==> src/rtl/capture_sequencer_if.sv <==
// Handshake and status bundle between the capture sequencer and its controller.
interface capture_sequencer_if;
    logic [31:0] inst_data;
    logic        arm;
    logic        abort;
    logic        tx_busy;
    logic        tx_done;
    logic        record_valid;
    logic        capture_end;
    logic        seq_done;
    logic [7:0]  run_count;
    logic        retrig_err;
    logic [2:0]  state;

    modport master (
        output inst_data, arm, abort, tx_busy, tx_done,
        input  record_valid, capture_end, seq_done, run_count, retrig_err, state
    );

    modport slave (
        input  inst_data, arm, abort, tx_busy, tx_done,
        output record_valid, capture_end, seq_done, run_count, retrig_err, state
    );
endinterface

==> src/rtl/capture_sequencer.sv <==
// Instruction-triggered sensor capture sequencer: opens a record window after a trigger,
// then hands off to the UART send stage. Macro SEQ_AUTO_REARM_EN enables NUM_RUNS auto re-arm.
//
// state   | meaning
// IDLE    | waiting for arm
// ARMED   | waiting for a trigger match with the send stage idle
// COUNT   | cycle counter running, record window open inside it
// HANDOFF | window closed, waiting for tx_done
// DONE    | sequence complete, waiting for a new arm
module capture_sequencer #(
    parameter logic [31:0] INST_MATCH = 32'h0110b020,
    parameter logic [31:0] INST_MASK  = 32'hFFFFFFFF,
    parameter int unsigned WIN_START  = 1,
    parameter int unsigned WIN_LEN    = 5,
    parameter int unsigned NUM_RUNS   = 4
) (
    input logic                cpu_clk,
    input logic                rst,
    capture_sequencer_if.slave sif
);
    typedef enum logic [2:0] {
        IDLE    = 3'd0,
        ARMED   = 3'd1,
        COUNT   = 3'd2,
        HANDOFF = 3'd3,
        DONE    = 3'd4
    } state_t;

    localparam logic [7:0] WIN_S = 8'(WIN_START);
    localparam logic [7:0] WIN_E = 8'(WIN_START + WIN_LEN);

    if ((WIN_START < 1) || (WIN_START > 254) || (WIN_START + WIN_LEN > 255) ||
        (NUM_RUNS < 1) || (NUM_RUNS > 255)) begin : g_bad_cfg
        $error("capture_sequencer: parameter out of legal range");
    end

`ifdef SEQ_AUTO_REARM_EN
    localparam logic [8:0] RUNS_W = 9'(NUM_RUNS);
`endif

    state_t     state_q;
    logic [7:0] cnt;
    logic [7:0] run_count_q;
    logic       retrig_err_q;
    logic       capture_end_q;
    logic       seq_done_q;
    logic       match;

    assign match = (sif.inst_data & INST_MASK) == (INST_MATCH & INST_MASK);

    // Combinational so an asynchronous reset of state_q closes the window at once.
    assign sif.record_valid = (state_q == COUNT) && (cnt >= WIN_S) && (cnt < WIN_E);
    assign sif.capture_end  = capture_end_q;
    assign sif.seq_done     = seq_done_q;
    assign sif.run_count    = run_count_q;
    assign sif.retrig_err   = retrig_err_q;
    assign sif.state        = state_q;

    always_ff @(posedge cpu_clk or negedge rst) begin
        if (!rst) begin
            state_q       <= IDLE;
            cnt           <= 8'd0;
            run_count_q   <= 8'd0;
            retrig_err_q  <= 1'b0;
            capture_end_q <= 1'b0;
            seq_done_q    <= 1'b0;
        end else if (sif.abort) begin
            state_q       <= IDLE;
            cnt           <= 8'd0;
            capture_end_q <= 1'b0;
            seq_done_q    <= 1'b0;
        end else begin
            case (state_q)
                IDLE: begin
                    if (sif.arm) begin
                        state_q      <= ARMED;
                        run_count_q  <= 8'd0;
                        retrig_err_q <= 1'b0;
                    end
                end
                ARMED: begin
                    if (match && !sif.tx_busy) begin
                        state_q <= COUNT;
                        cnt     <= 8'd1;
                    end
                end
                COUNT: begin
                    if (match) retrig_err_q <= 1'b1;
                    if (cnt == WIN_E) begin
                        state_q       <= HANDOFF;
                        capture_end_q <= 1'b1;
                    end else begin
                        cnt <= cnt + 8'd1;
                    end
                end
                HANDOFF: begin
                    if (sif.tx_done) begin
                        run_count_q   <= (run_count_q == 8'hFF) ? 8'hFF : run_count_q + 8'd1;
                        capture_end_q <= 1'b0;
`ifdef SEQ_AUTO_REARM_EN
                        if (({1'b0, run_count_q} + 9'd1) < RUNS_W) begin
                            state_q <= ARMED;
                        end else begin
                            state_q    <= DONE;
                            seq_done_q <= 1'b1;
                        end
`else
                        state_q    <= DONE;
                        seq_done_q <= 1'b1;
`endif
                    end
                end
                DONE: begin
                    if (sif.arm) begin
                        state_q      <= ARMED;
                        seq_done_q   <= 1'b0;
                        run_count_q  <= 8'd0;
                        retrig_err_q <= 1'b0;
                    end
                end
                default: begin
                    state_q       <= IDLE;
                    cnt           <= 8'd0;
                    capture_end_q <= 1'b0;
                    seq_done_q    <= 1'b0;
                end
            endcase
        end
    end
endmodule
==> src/flat_wrapper.sv <==
// flat-port wrapper written by rule: the top's interface ports become plain ports
module capture_sequencer_flat 
#(
    parameter logic [31:0] INST_MATCH = 32'h0110b020,
    parameter logic [31:0] INST_MASK  = 32'hFFFFFFFF,
    parameter int unsigned WIN_START  = 1,
    parameter int unsigned WIN_LEN    = 5,
    parameter int unsigned NUM_RUNS   = 4
)
  (cpu_clk, rst, sif_inst_data, sif_arm, sif_abort, sif_tx_busy, sif_tx_done, sif_record_valid, sif_capture_end, sif_seq_done, sif_run_count, sif_retrig_err, sif_state);
  capture_sequencer_if sif_i ();
  input logic cpu_clk;
  input logic rst;
  input wire logic [$bits(sif_i.inst_data)-1:0] sif_inst_data;
  input wire logic [$bits(sif_i.arm)-1:0] sif_arm;
  input wire logic [$bits(sif_i.abort)-1:0] sif_abort;
  input wire logic [$bits(sif_i.tx_busy)-1:0] sif_tx_busy;
  input wire logic [$bits(sif_i.tx_done)-1:0] sif_tx_done;
  output wire logic [$bits(sif_i.record_valid)-1:0] sif_record_valid;
  output wire logic [$bits(sif_i.capture_end)-1:0] sif_capture_end;
  output wire logic [$bits(sif_i.seq_done)-1:0] sif_seq_done;
  output wire logic [$bits(sif_i.run_count)-1:0] sif_run_count;
  output wire logic [$bits(sif_i.retrig_err)-1:0] sif_retrig_err;
  output wire logic [$bits(sif_i.state)-1:0] sif_state;
  assign sif_i.inst_data = sif_inst_data;
  assign sif_i.arm = sif_arm;
  assign sif_i.abort = sif_abort;
  assign sif_i.tx_busy = sif_tx_busy;
  assign sif_i.tx_done = sif_tx_done;
  assign sif_record_valid = sif_i.record_valid;
  assign sif_capture_end = sif_i.capture_end;
  assign sif_seq_done = sif_i.seq_done;
  assign sif_run_count = sif_i.run_count;
  assign sif_retrig_err = sif_i.retrig_err;
  assign sif_state = sif_i.state;
  capture_sequencer #(.INST_MATCH(INST_MATCH), .INST_MASK(INST_MASK), .WIN_START(WIN_START), .WIN_LEN(WIN_LEN), .NUM_RUNS(NUM_RUNS)) u_core (.cpu_clk(cpu_clk), .rst(rst), .sif(sif_i));
endmodule
==> config.mk <==
export PLATFORM = ihp-sg13g2
export DESIGN_NAME = capture_sequencer_flat
export DESIGN_NICKNAME = d
export VERILOG_FILES = /design/src/rtl/capture_sequencer_if.sv /design/src/rtl/capture_sequencer.sv /design/src/flat_wrapper.sv
export SDC_FILE = /design/constraint.sdc
export NUM_CORES = 1
export LEC_CHECK = 0
export ABC_AREA = 1
export ABC_CLOCK_PERIOD_IN_PS = 1150
export BUFFER_PORTS_ARGS = -buffer_cell sg13g2_buf_2
export CORE_AREA = 18 18 129 88
export CTS_BUF_LIST = sg13g2_buf_16
export CTS_CLUSTER_DIAMETER = 30
export DETAILED_ROUTE_END_ITERATION = 7
export DIE_AREA = 0 0 147 106
export PLACE_DENSITY = 0.62
export SLEW_MARGIN = 10
export SYNTH_ARGS = -nofsm -noshare
export SYNTH_HDL_FRONTEND = slang
export SYNTH_SLANG_ARGS = --single-unit
==> constraint.sdc <==
create_clock -name cpu_clk -period 1.15 [get_ports cpu_clk]
set_input_delay 0.0575 -clock cpu_clk [delete_from_list [all_inputs] [get_ports cpu_clk]]
set_output_delay 0.0575 -clock cpu_clk [all_outputs]
set_load 0.01 [all_outputs]
# After elaboration in Yosys (flattened, before gate mapping)
# Index checks and enable logic that the tools add are counted.
# word_totals
latchBits	0
mem_bits_ro	0
mem_bits_rw	0
register_bits	22
out_inout_bits	15
n_memories	0
input_bits	38
# op_classes
mux	24
n_shift	0
bitwise	1
n_addsub	2
eq_ne	19
order_cmp	2
n_reduce_logical	17
multipliers	0
n_div	0
# op_table
op	n
$mux W8	6
$eq A32 B25 Y1 const B	1
$pmux W8 S3	1
$add A8 B1 Y8 const B	2
$pmux W8 S2	1
$mux W3	5
$ne A3 B3 Y1 const B	4
$pmux W3 S4	1
$reduce_and A4 Y1	3
$ne A2 B1 Y1 const B	5
$reduce_and A3 Y1	3
$reduce_or A3 Y1	3
$eq A8 B3 Y1 const B	1
$eq A8 B8 Y1 const B	1
$ge A8 B1 Y1 const B	1
$lt A8 B3 Y1 const B	1
$mux W1	7
$eq A3 B2 Y1 const B	2
$pmux W1 S3	2
$reduce_bool A2 Y1	2
$eq A3 B1 Y1 const B	1
$eq A3 B3 Y1 const B	1
$logic_and A1 B1 Y1	3
$logic_not A3 Y1	1
7 further kinds	7

# Logic depth before layout (Yosys ltp)
# Gate-level depths: netlist of the first run.
# logic_depth
depth_word	5
mapped_depth	11
mapped_depth_nobuf	11

# Worst setup path after synthesis of the first run
# Ideal clock, no wire load.
# synth_timing
kind	flip-flop to flip-flop
from	reg u_core.run_count_q[0] (netlist: u_core.sif.run_count[0])
to	reg u_core.run_count_q[0] (netlist: u_core.sif.run_count[0])
stages_incl_launch_ff	7
period_less_slack_ns	1.051
required_time_ns	1.023
setup_slack_ns	0.099
setup_time_ns	0.127
arrival_ns	0.924
cell_sequence	dfrbpq_1 nand3_1 nor2_2 nand3_1 nor3_2 nor2b_1 o21ai_1
# synth_between
elab_chain_cells	4
elab_cells_between_ends	5
cone_classes	add/sub: 1; eq/ne: 1; mux: 3
# synth_rtl
element	line	text
start: declaration	capture_sequencer.sv:43	logic [7:0] run_count_q;
start signal: assignment	capture_sequencer.sv:98	run_count_q <= (run_count_q == 8'hFF) ? 8'hFF : run_count_q + 8'd1;
$add A8 B1 Y8 or $eq A8 B8 Y1 (tied branches)	capture_sequencer.sv:98	
$mux W8 (*)	capture_sequencer.sv:98	
$mux W8 (*)	capture_sequencer.sv:97	if (sif.tx_done) begin
$pmux W8 S2 (*)	capture_sequencer.sv:73	case (state_q)
# Mark *: on every way between the ends. The rest lies on a longest branch, timed or not. The select of a mux whose other input is x is not followed.
# A chain may end at the register's enable or synchronous reset.

# Final worst setup path of the first run
# layout_timing
from	reg u_core.cnt[1]
to	reg u_core.cnt[7]
# layout_between
elab_chain_cells	4
elab_cells_between_ends	7
cone_classes	add/sub: 1; eq/ne: 2; mux: 3; reduce/logical: 1
# layout_rtl
element	line	text
start: declaration	capture_sequencer.sv:42	logic [7:0] cnt;
start signal: assignment	capture_sequencer.sv:93	cnt <= cnt + 8'd1;
$add A8 B1 Y8	capture_sequencer.sv:93	
$mux W8	capture_sequencer.sv:89	if (cnt == WIN_E) begin
$pmux W8 S3	capture_sequencer.sv:73	
$mux W8	capture_sequencer.sv:67	end else if (sif.abort) begin
# Several ways; a longest one is shown, not always the timed one. The select of a mux whose other input is x is not followed.

==> run_results.csv, run 1 <==
group,metric,value,unit
outcome,status,"completed",
power_and_ir_drop,power_density,770,nW/um^2
setup_path,required,1170,ps
floorplanning,taps,0,
synthesis,synth_seq_area_share,0.428,
grt,antenna_found_initial,0,
setup_path,crit_path_max_fanout,6,
floorplanning,die_w,147,um
synthesis,yosysUniqueCellTypes,20,
place,pre_cts_ws,19.6,ps
floorplanning,start_util,0.335,
setup_path,endpoint_kind,"flop",
grt,grt_overflow,0,
setup_path,r2r_end,"u_core.cnt[7]$_DFFE_PN0P_",
cells_and_area,diodes,0,
clock_tree,cts_inserted_buffers,5,
place,dp.cells,276,
grt,grt_first_pass_wirelength,9.01,mm
sta,period_needed,1060,ps
sta,slew_headroom,0.911,
min_path,hp-class,"in -> async",
grt,grt_pass1_vias,1598,
floorplanning,io_pins,53,
synthesis,netlist_instances,204,
floorplanning,rows,18,
route,wl,5.65,mm
power_and_ir_drop,leakagePower,269,nW
clock_tree,htree_levels,2,
setup_path,cp.arrival,1070,ps
sta,setup_viol,0,
synthesis,synth_seq_cells,22,
clock_tree,clock_path_buffers,2,
setup_path,path_cells,"nand3_1, nor2_1, nand2_1, nor2_1, nand2_1, xnor2_1, nand2_1, nand2_1",
clock_tree,root_buffer,"buf_16",
synthesis,yosys_warnings,1,
clock_tree,cts_tree,"done",
sta,hold_viol,0,
clock_tree,clk_latency,140,ps
place,portBuffers,52,
route,drt_iter0_markers,67,
cells_and_area,final_util,0.456,
cells_and_area,drive_above_1_share,0.267,
clock_tree,clock-sinks,22,
sta,worst_slew_pin_slew,223,ps
place,dp_hpwl,4.66,mm
cells_and_area,syn2layout_area_growth,36.0,%
power_and_ir_drop,ir_drop,7.16,mV
grt,grt_max_degree,9,
sta,drv_fanout,0,
synthesis,syn_avg_cell_area,12.3,um^2
floorplanning,core_area,7510,um^2
grt,grt_usage,0.0530,
synthesis,synthesis.nets,242,
floorplanning,die_height,106,um
synthesis,synth.area.top_cells,"dfrbpq_1 43%, nand2_1 16%, nor2_1 11%, inv_1 5.4%, nand3_1 4.7%",
setup_path,worst_path_max_delay_cell,"dfrbpq_1",
setup_path,r2r-start,"u_core.cnt[1]$_DFFE_PN0P_",
job,cap_violations,0,
route,dr_total_vias,1491,
synthesis,yosys.area.top_type,"dfrbpq_1",
setup_path,max_stage_delay,230,ps
sta,clock_skew,1.36,ps
sta,slew_violations,0,
route,wl_per_cell,19.8,um
route,postRouteAntennaNets,0,
setup_path,crit_top_cell,"nand2_1",
sta,post-route-period-util,0.920,
synthesis,yosys.area.top_type_share,0.428,
place,gp_congestion,0.585,
setup_path,criticalPathCategory,"reg -> reg",
floorplanning,dieArea,15600,um^2
route,first_pass_iters,4,
setup_path,cp-start-kind,"flop",
setup_path,ff2ff_setup_slack,90,ps
route,drc,0,
cells_and_area,instances_no_fill,285,
route,avgViaCountPerCell,5.23,
synthesis,synth_area,2520,um^2
clock_tree,clk_pin_slew,20,ps
sta,fmax,0.945,GHz
cells_and_area,layout.nets,323,
sta,whs,164,ps
sta,fin_ws,91.9,ps
cells_and_area,fillCellCount,487,
setup_path,r2r_cells,8,
clock_tree,cts_hold_buf,0,
per-layer routing:
metal | global-route usage | wire length [um]
Metal2 | 0.107 | 2340
Metal3 | 0.105 | 3240
Metal4 | 0 | 75
Metal5 | 0 | 0
power breakdown:
group	internal, mW	switching (mW)
sequential	1.15	0.0481
combinational	0.221	0.323
clock	0.638	0.251
total	2.01	0.622
kinds of logic after synthesis:
group,share of synthesized area
AOI/OAI and AO/OA,0.0793
buffers and inverters,0.0642
and+or+nand+nor,0.405
xor gates and xnor gates,0.0231
DFF,0.428
worst max-delay path: cells and delay by family (launching register included):
kind / cells / cell delay [ps]
simple gates: 7 / 600
flops: 1 / 230
xor+xnor: 1 / 110
sequential cells by signal, summed over array words and instances (netlist names):
register / cells
u_core.cnt: 8
u_core.sif.run_count: 8
u_core.sif.state: 3
u_core.sif.capture_end: 1
u_core.sif.retrig_err: 1
u_core.sif.seq_done: 1
worst max path at each step:
stage	startpoint	to	slack, ps	cells past startpoint
2_1_floorplan	u_core.sif.run_count[0]$_DFFE_PN0P_	u_core.sif.run_count[0]$_DFFE_PN0P_	100	6
3_3_place_gp	u_core.cnt[1]$_DFFE_PN0P_	u_core.sif.state[1]$_DFFE_PN0P_	60	7
3_5_place_dp	u_core.sif.state[1]$_DFFE_PN0P_	u_core.sif.state[1]$_DFFE_PN0P_	20	9
4_1_cts	u_core.sif.state[1]$_DFFE_PN0P_	u_core.sif.state[1]$_DFFE_PN0P_	5	9
5_1_grt	u_core.sif.run_count[1]$_DFFE_PN0P_	u_core.sif.run_count[6]$_DFFE_PN0P_	-4	7
6_report	u_core.cnt[1]$_DFFE_PN0P_	u_core.cnt[7]$_DFFE_PN0P_	90	8
cells in the final DEF, fill, tap and decap left out:
cell / n
buf_2: 54
nand2_1: 53
nor2_1: 34
inv_1: 26
buf_1: 20
dfrbpq_1: 20
nand3_1: 13
o21ai_1: 13
a21oi_1: 9
nor3_1: 5
nor2_2: 5
nor2b_1: 5
buf_16: 5
inv_2: 3
nor3_2: 3
nand2_2: 3
nand2b_1: 3
xnor2_1: 3
nand3b_1: 2
dfrbpq_2: 2
nor4_1: 1
xor2_1: 1
inv_4: 1
or2_1: 1
timing repair:
item,4_1_cts,5_1_grt
gates resized for setup,0,10
setup buffers,0,2
setup endpoints to repair,0,19
cells in the mapped netlist:
library cell,number
nor2_2,2
nand2_1,54
nor3_2,1
inv_2,2
nand3b_1,2
a21oi_1,9
nor3_1,7
nand2_2,2
xor2_1,1
nor2b_1,5
nand3_1,13
nor4_1,1
nor2_1,37
xnor2_1,3
dfrbpq_1,22
or2_1,1
inv_4,1
nand2b_1,3
o21ai_1,13
inv_1,25
per-stage QoR:
stage | TNS [ps] | total power, mW | instance area [um^2]
finish | 0 | 2.64 | 3420
detailed placement | 0 | 1.73 | 3140
floorplan | 0 | 1.48 | 2520
CTS | 0 | 2.62 | 3370
global route | -3.97 | 2.76 | 3420
global placement | 0 | 1.73 | 3140
cell type report:
type                       instances  area, um^2  share of cell area
clock inverter                     2        10.9             0.00318
inverter                          28         163              0.0477
sequential                        22        1080               0.316
timing repair buffer              74         635               0.185
multi-input combinational        154        1310               0.382
clock buffer                       5         227              0.0662
Note: power is estimated with default switching activity, not from simulation.
==> run 2: changes to the inputs <==
--- a/config.mk
+++ b/config.mk
@@ -14,6 +14,7 @@
 export DETAILED_ROUTE_END_ITERATION = 7
 export DIE_AREA = 0 0 147 106
 export PLACE_DENSITY = 0.62
+export SETUP_SLACK_MARGIN = 0.1
 export SLEW_MARGIN = 10
 export SYNTH_ARGS = -nofsm -noshare
 export SYNTH_HDL_FRONTEND = slang
==> constraint.sdc (replaced) <==
create_clock -name cpu_clk -period 1.15 [get_ports cpu_clk]
set_input_delay 0.2875 -clock cpu_clk [delete_from_list [all_inputs] [get_ports cpu_clk]]
set_output_delay 0.2875 -clock cpu_clk [all_outputs]
set_load 0.01 [all_outputs]
==> run 2 against run 1 <==
The run now ends with setup timing unresolved. Final cell count rose by 13%. Via count up 9.9%. Critical path depth shrank 3. Register-to-register slack worse by 130 ps. Critical path type is now reg -> out. Largest cell class unchanged. Largest power group unchanged.
==> run_results.csv, run 2 (synthesis gave the netlist of run 1 again) <==
group,metric,value,unit
cells_and_area,diodes,0,
place,dp_hpwl,4.62,mm
clock_tree,htree_levels,2,
grt,grt_overflow,0,
cells_and_area,drive_above_1_share,0.439,
power_and_ir_drop,ir_drop,10.3,mV
setup_path,cp.arrival,900,ps
floorplanning,core_area,7510,um^2
setup_path,required,860,ps
place,pre_cts_ws,-83.6,ps
route,wl_per_cell,20.8,um
route,drt_iter0_markers,80,
floorplanning,start_util,0.335,
grt,grt_max_degree,9,
outcome,failed_checks,"setup timing",
sta,clock_skew,1.94,ps
setup_path,ff2ff_setup_slack,-40,ps
sta,slew_headroom,0.933,
cells_and_area,mostFrequentLayoutCells,"64 x buf_2, 40 x buf_1, 35 x nand2_1",
place,place_area,3230,um^2
floorplanning,taps,0,
route,drc,0,
job,cap_violations,0,
floorplanning,io_pins,53,
sta,slew_violations,0,
sta,rsz0062_at_grt,"true",
route,avgViaCountPerCell,5.11,
setup_path,path_cells,"nor2_2, nand3_1, buf_2, nor4_2, buf_2",
power_and_ir_drop,p_sw,749,uW
sta,drv_fanout,0,
setup_path,cp_top_family,"simple AND/OR/NAND/NOR gates",
sta,fmax,0.839,GHz
power_and_ir_drop,p_seq_frac,0.411,
power_and_ir_drop,totalPowerFinal,2.96,mW
clock_tree,cts_inserted_buffers,5,
power_and_ir_drop,switching_share,0.253,
route,postRouteAntennaNets,0,
power_and_ir_drop,leakagePower,248,nW
place,gp_congestion,0.596,
clock_tree,root_buffer,"buf_16",
cells_and_area,design_area,3990,um^2
grt,grt_first_pass_wirelength,9.42,mm
floorplanning,rows,18,
grt,grt_usage,0.0556,
route,first_pass_iters,4,
sta,hold_viol,0,
route,wl,6.68,mm
clock_tree,clk_pin_slew,20,ps
cells_and_area,layout.nets,359,
clock_tree,clock-sinks,22,
setup_path,crit_path_max_fanout,3,
clock_tree,clk_latency,130,ps
min_path,hp-class,"reg -> reg",
sta,setup_viol,9,
floorplanning,dieArea,15600,um^2
route,dr_total_vias,1639,
power_and_ir_drop,p_int,2.21,mW
sta,worst_slew_pin_slew,168,ps
setup_path,criticalPathCategory,"reg -> out",
outcome,status,"finished with violations",
floorplanning,die_height,106,um
setup_path,max_stage_delay,190,ps
setup_path,cp-start-kind,"flop",
clock_tree,cts_tree,"done",
setup_path,path_buf_inv,2,
clock_tree,clock_path_buffers,2,
grt,grt_pass1_vias,1624,
sta,period_needed,1190,ps
sta,fin_ws,-42.3,ps
power_and_ir_drop,clock_power_share,0.299,
power_and_ir_drop,power_density,742,nW/um^2
grt,antenna_found_initial,0,
cells_and_area,layout_commonest_cell,"buf_2",
power_and_ir_drop,p_comb_frac,0.291,
setup_path,worst_path_max_delay_cell,"dfrbpq_2",
sta,post-route-period-util,1.04,
floorplanning,die_w,147,um
setup_path,crit_top_cell,"buf_2",
cells_and_area,syn2layout_area_growth,58.5,%
setup_path,endpoint_kind,"output port",
place,portBuffers,52,
[run 2: path summary, 6_finish.rpt]
| kind | start | endpoint | cells past startpoint |
|---|---|---|---|
| worst max-delay path | u_core.cnt[7]$_DFFE_PN0P_ | sif_record_valid | 5 |
| worst min-delay path | u_core.sif.seq_done$_DFFE_PN0P_ | u_core.sif.seq_done$_DFFE_PN0P_ | 2 |
| worst max register to register | u_core.sif.state[1]$_DFFE_PN0P_ | u_core.cnt[6]$_DFFE_PN0P_ | 11 |
| worst min register to register | u_core.sif.seq_done$_DFFE_PN0P_ | u_core.sif.seq_done$_DFFE_PN0P_ | 2 |
| max in group asynchronous | rst | u_core.sif.run_count[2]$_DFFE_PN0P_ | 2 |
| min in group asynchronous | rst | u_core.cnt[3]$_DFFE_PN0P_ | 1 |
[run 2: worst reg2reg max path, delay by kind of cell, from the launching register on]
kind	cells	stage delay, ps
buffers and inverters	5	380
AO/OA/AOI/OAI	1	90
flip-flops	1	220
AND/OR/NAND/NOR	5	380
[run 2: power by group through the flow]
stage / clock network (mW) / registers [mW] / logic, mW
6_report: 0.884 / 1.22 / 0.860
5_1_grt: 0.931 / 1.22 / 0.941
4_1_cts: 0.904 / 1.21 / 0.598
3_5_place_dp: 0 / 1.21 / 0.566
3_3_place_gp: 0 / 1.21 / 0.562
2_1_floorplan: 0 / 1.22 / 0.269
[run 2: what timing repair did]
| action | 4_1_cts | 5_1_grt |
|---|---|---|
| gates resized for setup | 9 | 66 |
| endpoints found under the hold margin | 0 | 0 |
| hold buffers | 0 | 0 |
| endpoints found under the setup margin | 21 | 23 |
| cloned | 0 | 0 |
| pin swaps | 3 | 22 |
| setup buffers | 2 | 24 |
[run 2: layer usage]
layer   track usage  vias up  wire (um)
Metal3        0.106       27       3330
Metal2        0.118      717       3180
Metal5            0        -          0
Metal4            0        0        169
Metal1            -      895          -
[run 2: cell type report]
class                   instances  area, um^2
clock buffers                   5         227
clock inverters                 2        10.9
fillers                       445        3520
inverters                      28         181
multi-input cells             154        1480
flip-flops and latches         22        1090
repair buffers                110        1000
[run 2: through the flow]
step | hold WS [ps] | TNS (ps) | util | cells
after floorplan | 265 | 0 | - | 204
after global placement | 274 | -568 | 0.430 | 288
after detailed placement | 276 | -914 | 0.430 | 288
after CTS | 288 | 0 | 0.470 | 297
after global routing | 304 | -1310 | 0.531 | 321
final | 285 | -240 | 0.531 | 321
==> run 3: changes to the inputs <==
==> constraint.sdc (replaced) <==
create_clock -name cpu_clk -period 1.15 [get_ports cpu_clk]
set_input_delay 0.1725 -clock cpu_clk [delete_from_list [all_inputs] [get_ports cpu_clk]]
set_output_delay 0.1725 -clock cpu_clk [all_outputs]
set_load 0.01 [all_outputs]
==> run 3 against run 2 <==
The run now ends clean. Clock power rose by 0.8%. Core utilization fell by 4.4 points. Clock skew barely moved. Non-clock buffer count fell by 21. Combinational power fell by 26%. Via count fell by 7.7%. Total power fell by 7.4%. Die area did not move. Maximum frequency rose by 13%. Setup slack improved by 130 ps. Flip-flop and latch count did not move. Critical endpoint is now u_core.sif.run_count[6]$_DFFE_PN0P_.
==> run_results.csv, run 3 (synthesis gave the netlist of run 1 again) <==
group,metric,value,unit
setup_path,endpoint_kind,"flop",
clock_tree,clk_pin_slew,20,ps
grt,grt_pass1_vias,1588,
clock_tree,root_buffer,"buf_16",
setup_path,required,1170,ps
place,place_area,3130,um^2
sta,rsz0062_at_grt,"true",
route,first_pass_iters,4,
power_and_ir_drop,power_density,750,nW/um^2
route,drt_iter0_markers,74,
sta,drv_fanout,0,
cells_and_area,diodes,0,
route,drc,0,
floorplanning,start_util,0.335,
route,wl_per_cell,19.8,um
sta,whs,283,ps
grt,grt_first_pass_wirelength,9.15,mm
power_and_ir_drop,ir_drop,9.56,mV
place,dp.cells,275,
route,dr_total_vias,1513,
clock_tree,clk_latency,140,ps
cells_and_area,multi_input_area,1390,um^2
clock_tree,htree_levels,2,
cells_and_area,design_area,3650,um^2
floorplanning,die_w,147,um
floorplanning,rows,18,
outcome,status,"completed",
sta,hold_viol,0,
setup_path,cp-start-kind,"flop",
sta,slew_headroom,0.926,
clock_tree,clock_path_buffers,2,
route,avgViaCountPerCell,5.03,
setup_path,criticalPathCategory,"reg -> reg",
cells_and_area,instances_no_fill,301,
cells_and_area,mostFrequentLayoutCells,"62 x buf_2, 48 x nand2_1, 29 x nor2_1",
clock_tree,cts_tree,"done",
clock_tree,cts_hold_buf,0,
floorplanning,core_area,7510,um^2
sta,worst_slew_pin_slew,185,ps
cells_and_area,layout.nets,338,
sta,slew_violations,0,
cells_and_area,syn2layout_area_growth,45.2,%
cells_and_area,drive_above_1_share,0.355,
sta,post-route-period-util,0.920,
grt,grt_usage,0.0537,
sta,clock_skew,2.38,ps
min_path,hp-class,"reg -> reg",
setup_path,cp.arrival,1070,ps
grt,grt_max_degree,9,
setup_path,crit_path_max_fanout,4,
floorplanning,io_pins,53,
floorplanning,dieArea,15600,um^2
cells_and_area,layout_commonest_cell,"buf_2",
clock_tree,cts_inserted_buffers,5,
place,portBuffers,52,
grt,antenna_found_initial,0,
job,cap_violations,0,
sta,period_needed,1060,ps
sta,fmax,0.946,GHz
floorplanning,die_height,106,um
route,wl,5.96,mm
clock_tree,clock-sinks,22,
sta,setup_viol,0,
cells_and_area,register_area,1090,um^2
floorplanning,taps,0,
place,dp_hpwl,4.69,mm
grt,grt_overflow,0,
power_and_ir_drop,leakagePower,258,nW
cells_and_area,fillCellCount,478,
place,gp_congestion,0.586,
route,postRouteAntennaNets,0,
==> run 3: cell count changes in the layout (fill, tap and decap cells not counted), moves of 4 or more <==
cell     before  now
buf_1        40   27
buf_8         5    0
inv_1        22   26
nand2_1      35   48
nand2_2      21    8
nor2_1       20   29
nor2_2       19   10
==> run 3: path summary, 6_finish.rpt <==
path                                                     startpoint  slack (ps)                                   to  cells after the start
worst max register to register  u_core.sif.run_count[0]$_DFFE_PN0P_          90  u_core.sif.run_count[6]$_DFFE_PN0P_                      7
worst max-delay path            u_core.sif.run_count[0]$_DFFE_PN0P_          90  u_core.sif.run_count[6]$_DFFE_PN0P_                      7
max in group asynchronous                                       rst         650  u_core.sif.run_count[4]$_DFFE_PN0P_                      2
worst min register to register            u_core.cnt[5]$_DFFE_PN0P_         280            u_core.cnt[5]$_DFFE_PN0P_                      2
min in group asynchronous                                       rst         290            u_core.cnt[7]$_DFFE_PN0P_                      1
worst min-delay path                      u_core.cnt[5]$_DFFE_PN0P_         280            u_core.cnt[5]$_DFFE_PN0P_                      2
==> run 3: metrics by stage <==
| step | setup TNS, ps | utilization | total power, mW | setup WS, ps |
|---|---|---|---|---|
| after floorplan | 0 | - | 1.49 | 100 |
| after global placement | -4.27 | 0.417 | 1.73 | -3.80 |
| after detailed placement | 0 | 0.417 | 1.73 | 15.6 |
| after CTS | 0 | 0.462 | 2.67 | 91.2 |
| after global routing | 0 | 0.486 | 2.87 | 8.82 |
| final | 0 | 0.486 | 2.74 | 92.5 |
==> run 3: power breakdown <==
group / internal, mW / switching (mW)
logic: 0.272 / 0.363
registers: 1.16 / 0.0571
clock network: 0.641 / 0.250
total: 2.07 / 0.670
==> run 3: what timing repair did <==
action	4_1_cts	5_1_grt
pin swaps	4	22
setup endpoints to repair	21	23
resized for setup	10	27
setup buffers	5	13
==> run 3: critical path, stage by stage, from the launching register on <==
cell and delay [ps]:
dfrbpq_2 200, nand3_1 120, nor2_2 90, nand3_1 130, buf_2 120, nand3b_1 150, nor2_2 90, nor3_2 40
==> run 3: layout make-up <==
type / count / area share
Sequential cell: 22 / 0.298
Clock buffer: 5 / 0.0621
Inverter: 28 / 0.0472
Clock inverter: 3 / 0.00447
Multi-Input combinational cell: 154 / 0.380
Timing Repair Buffer: 89 / 0.208
==> run 3: layer usage <==
layer,wire length [um],part of all wire,track usage
Metal5,0,0,0
Metal3,3240,0.54,0.106
Metal2,2640,0.44,0.109
Metal4,81,0.014,0
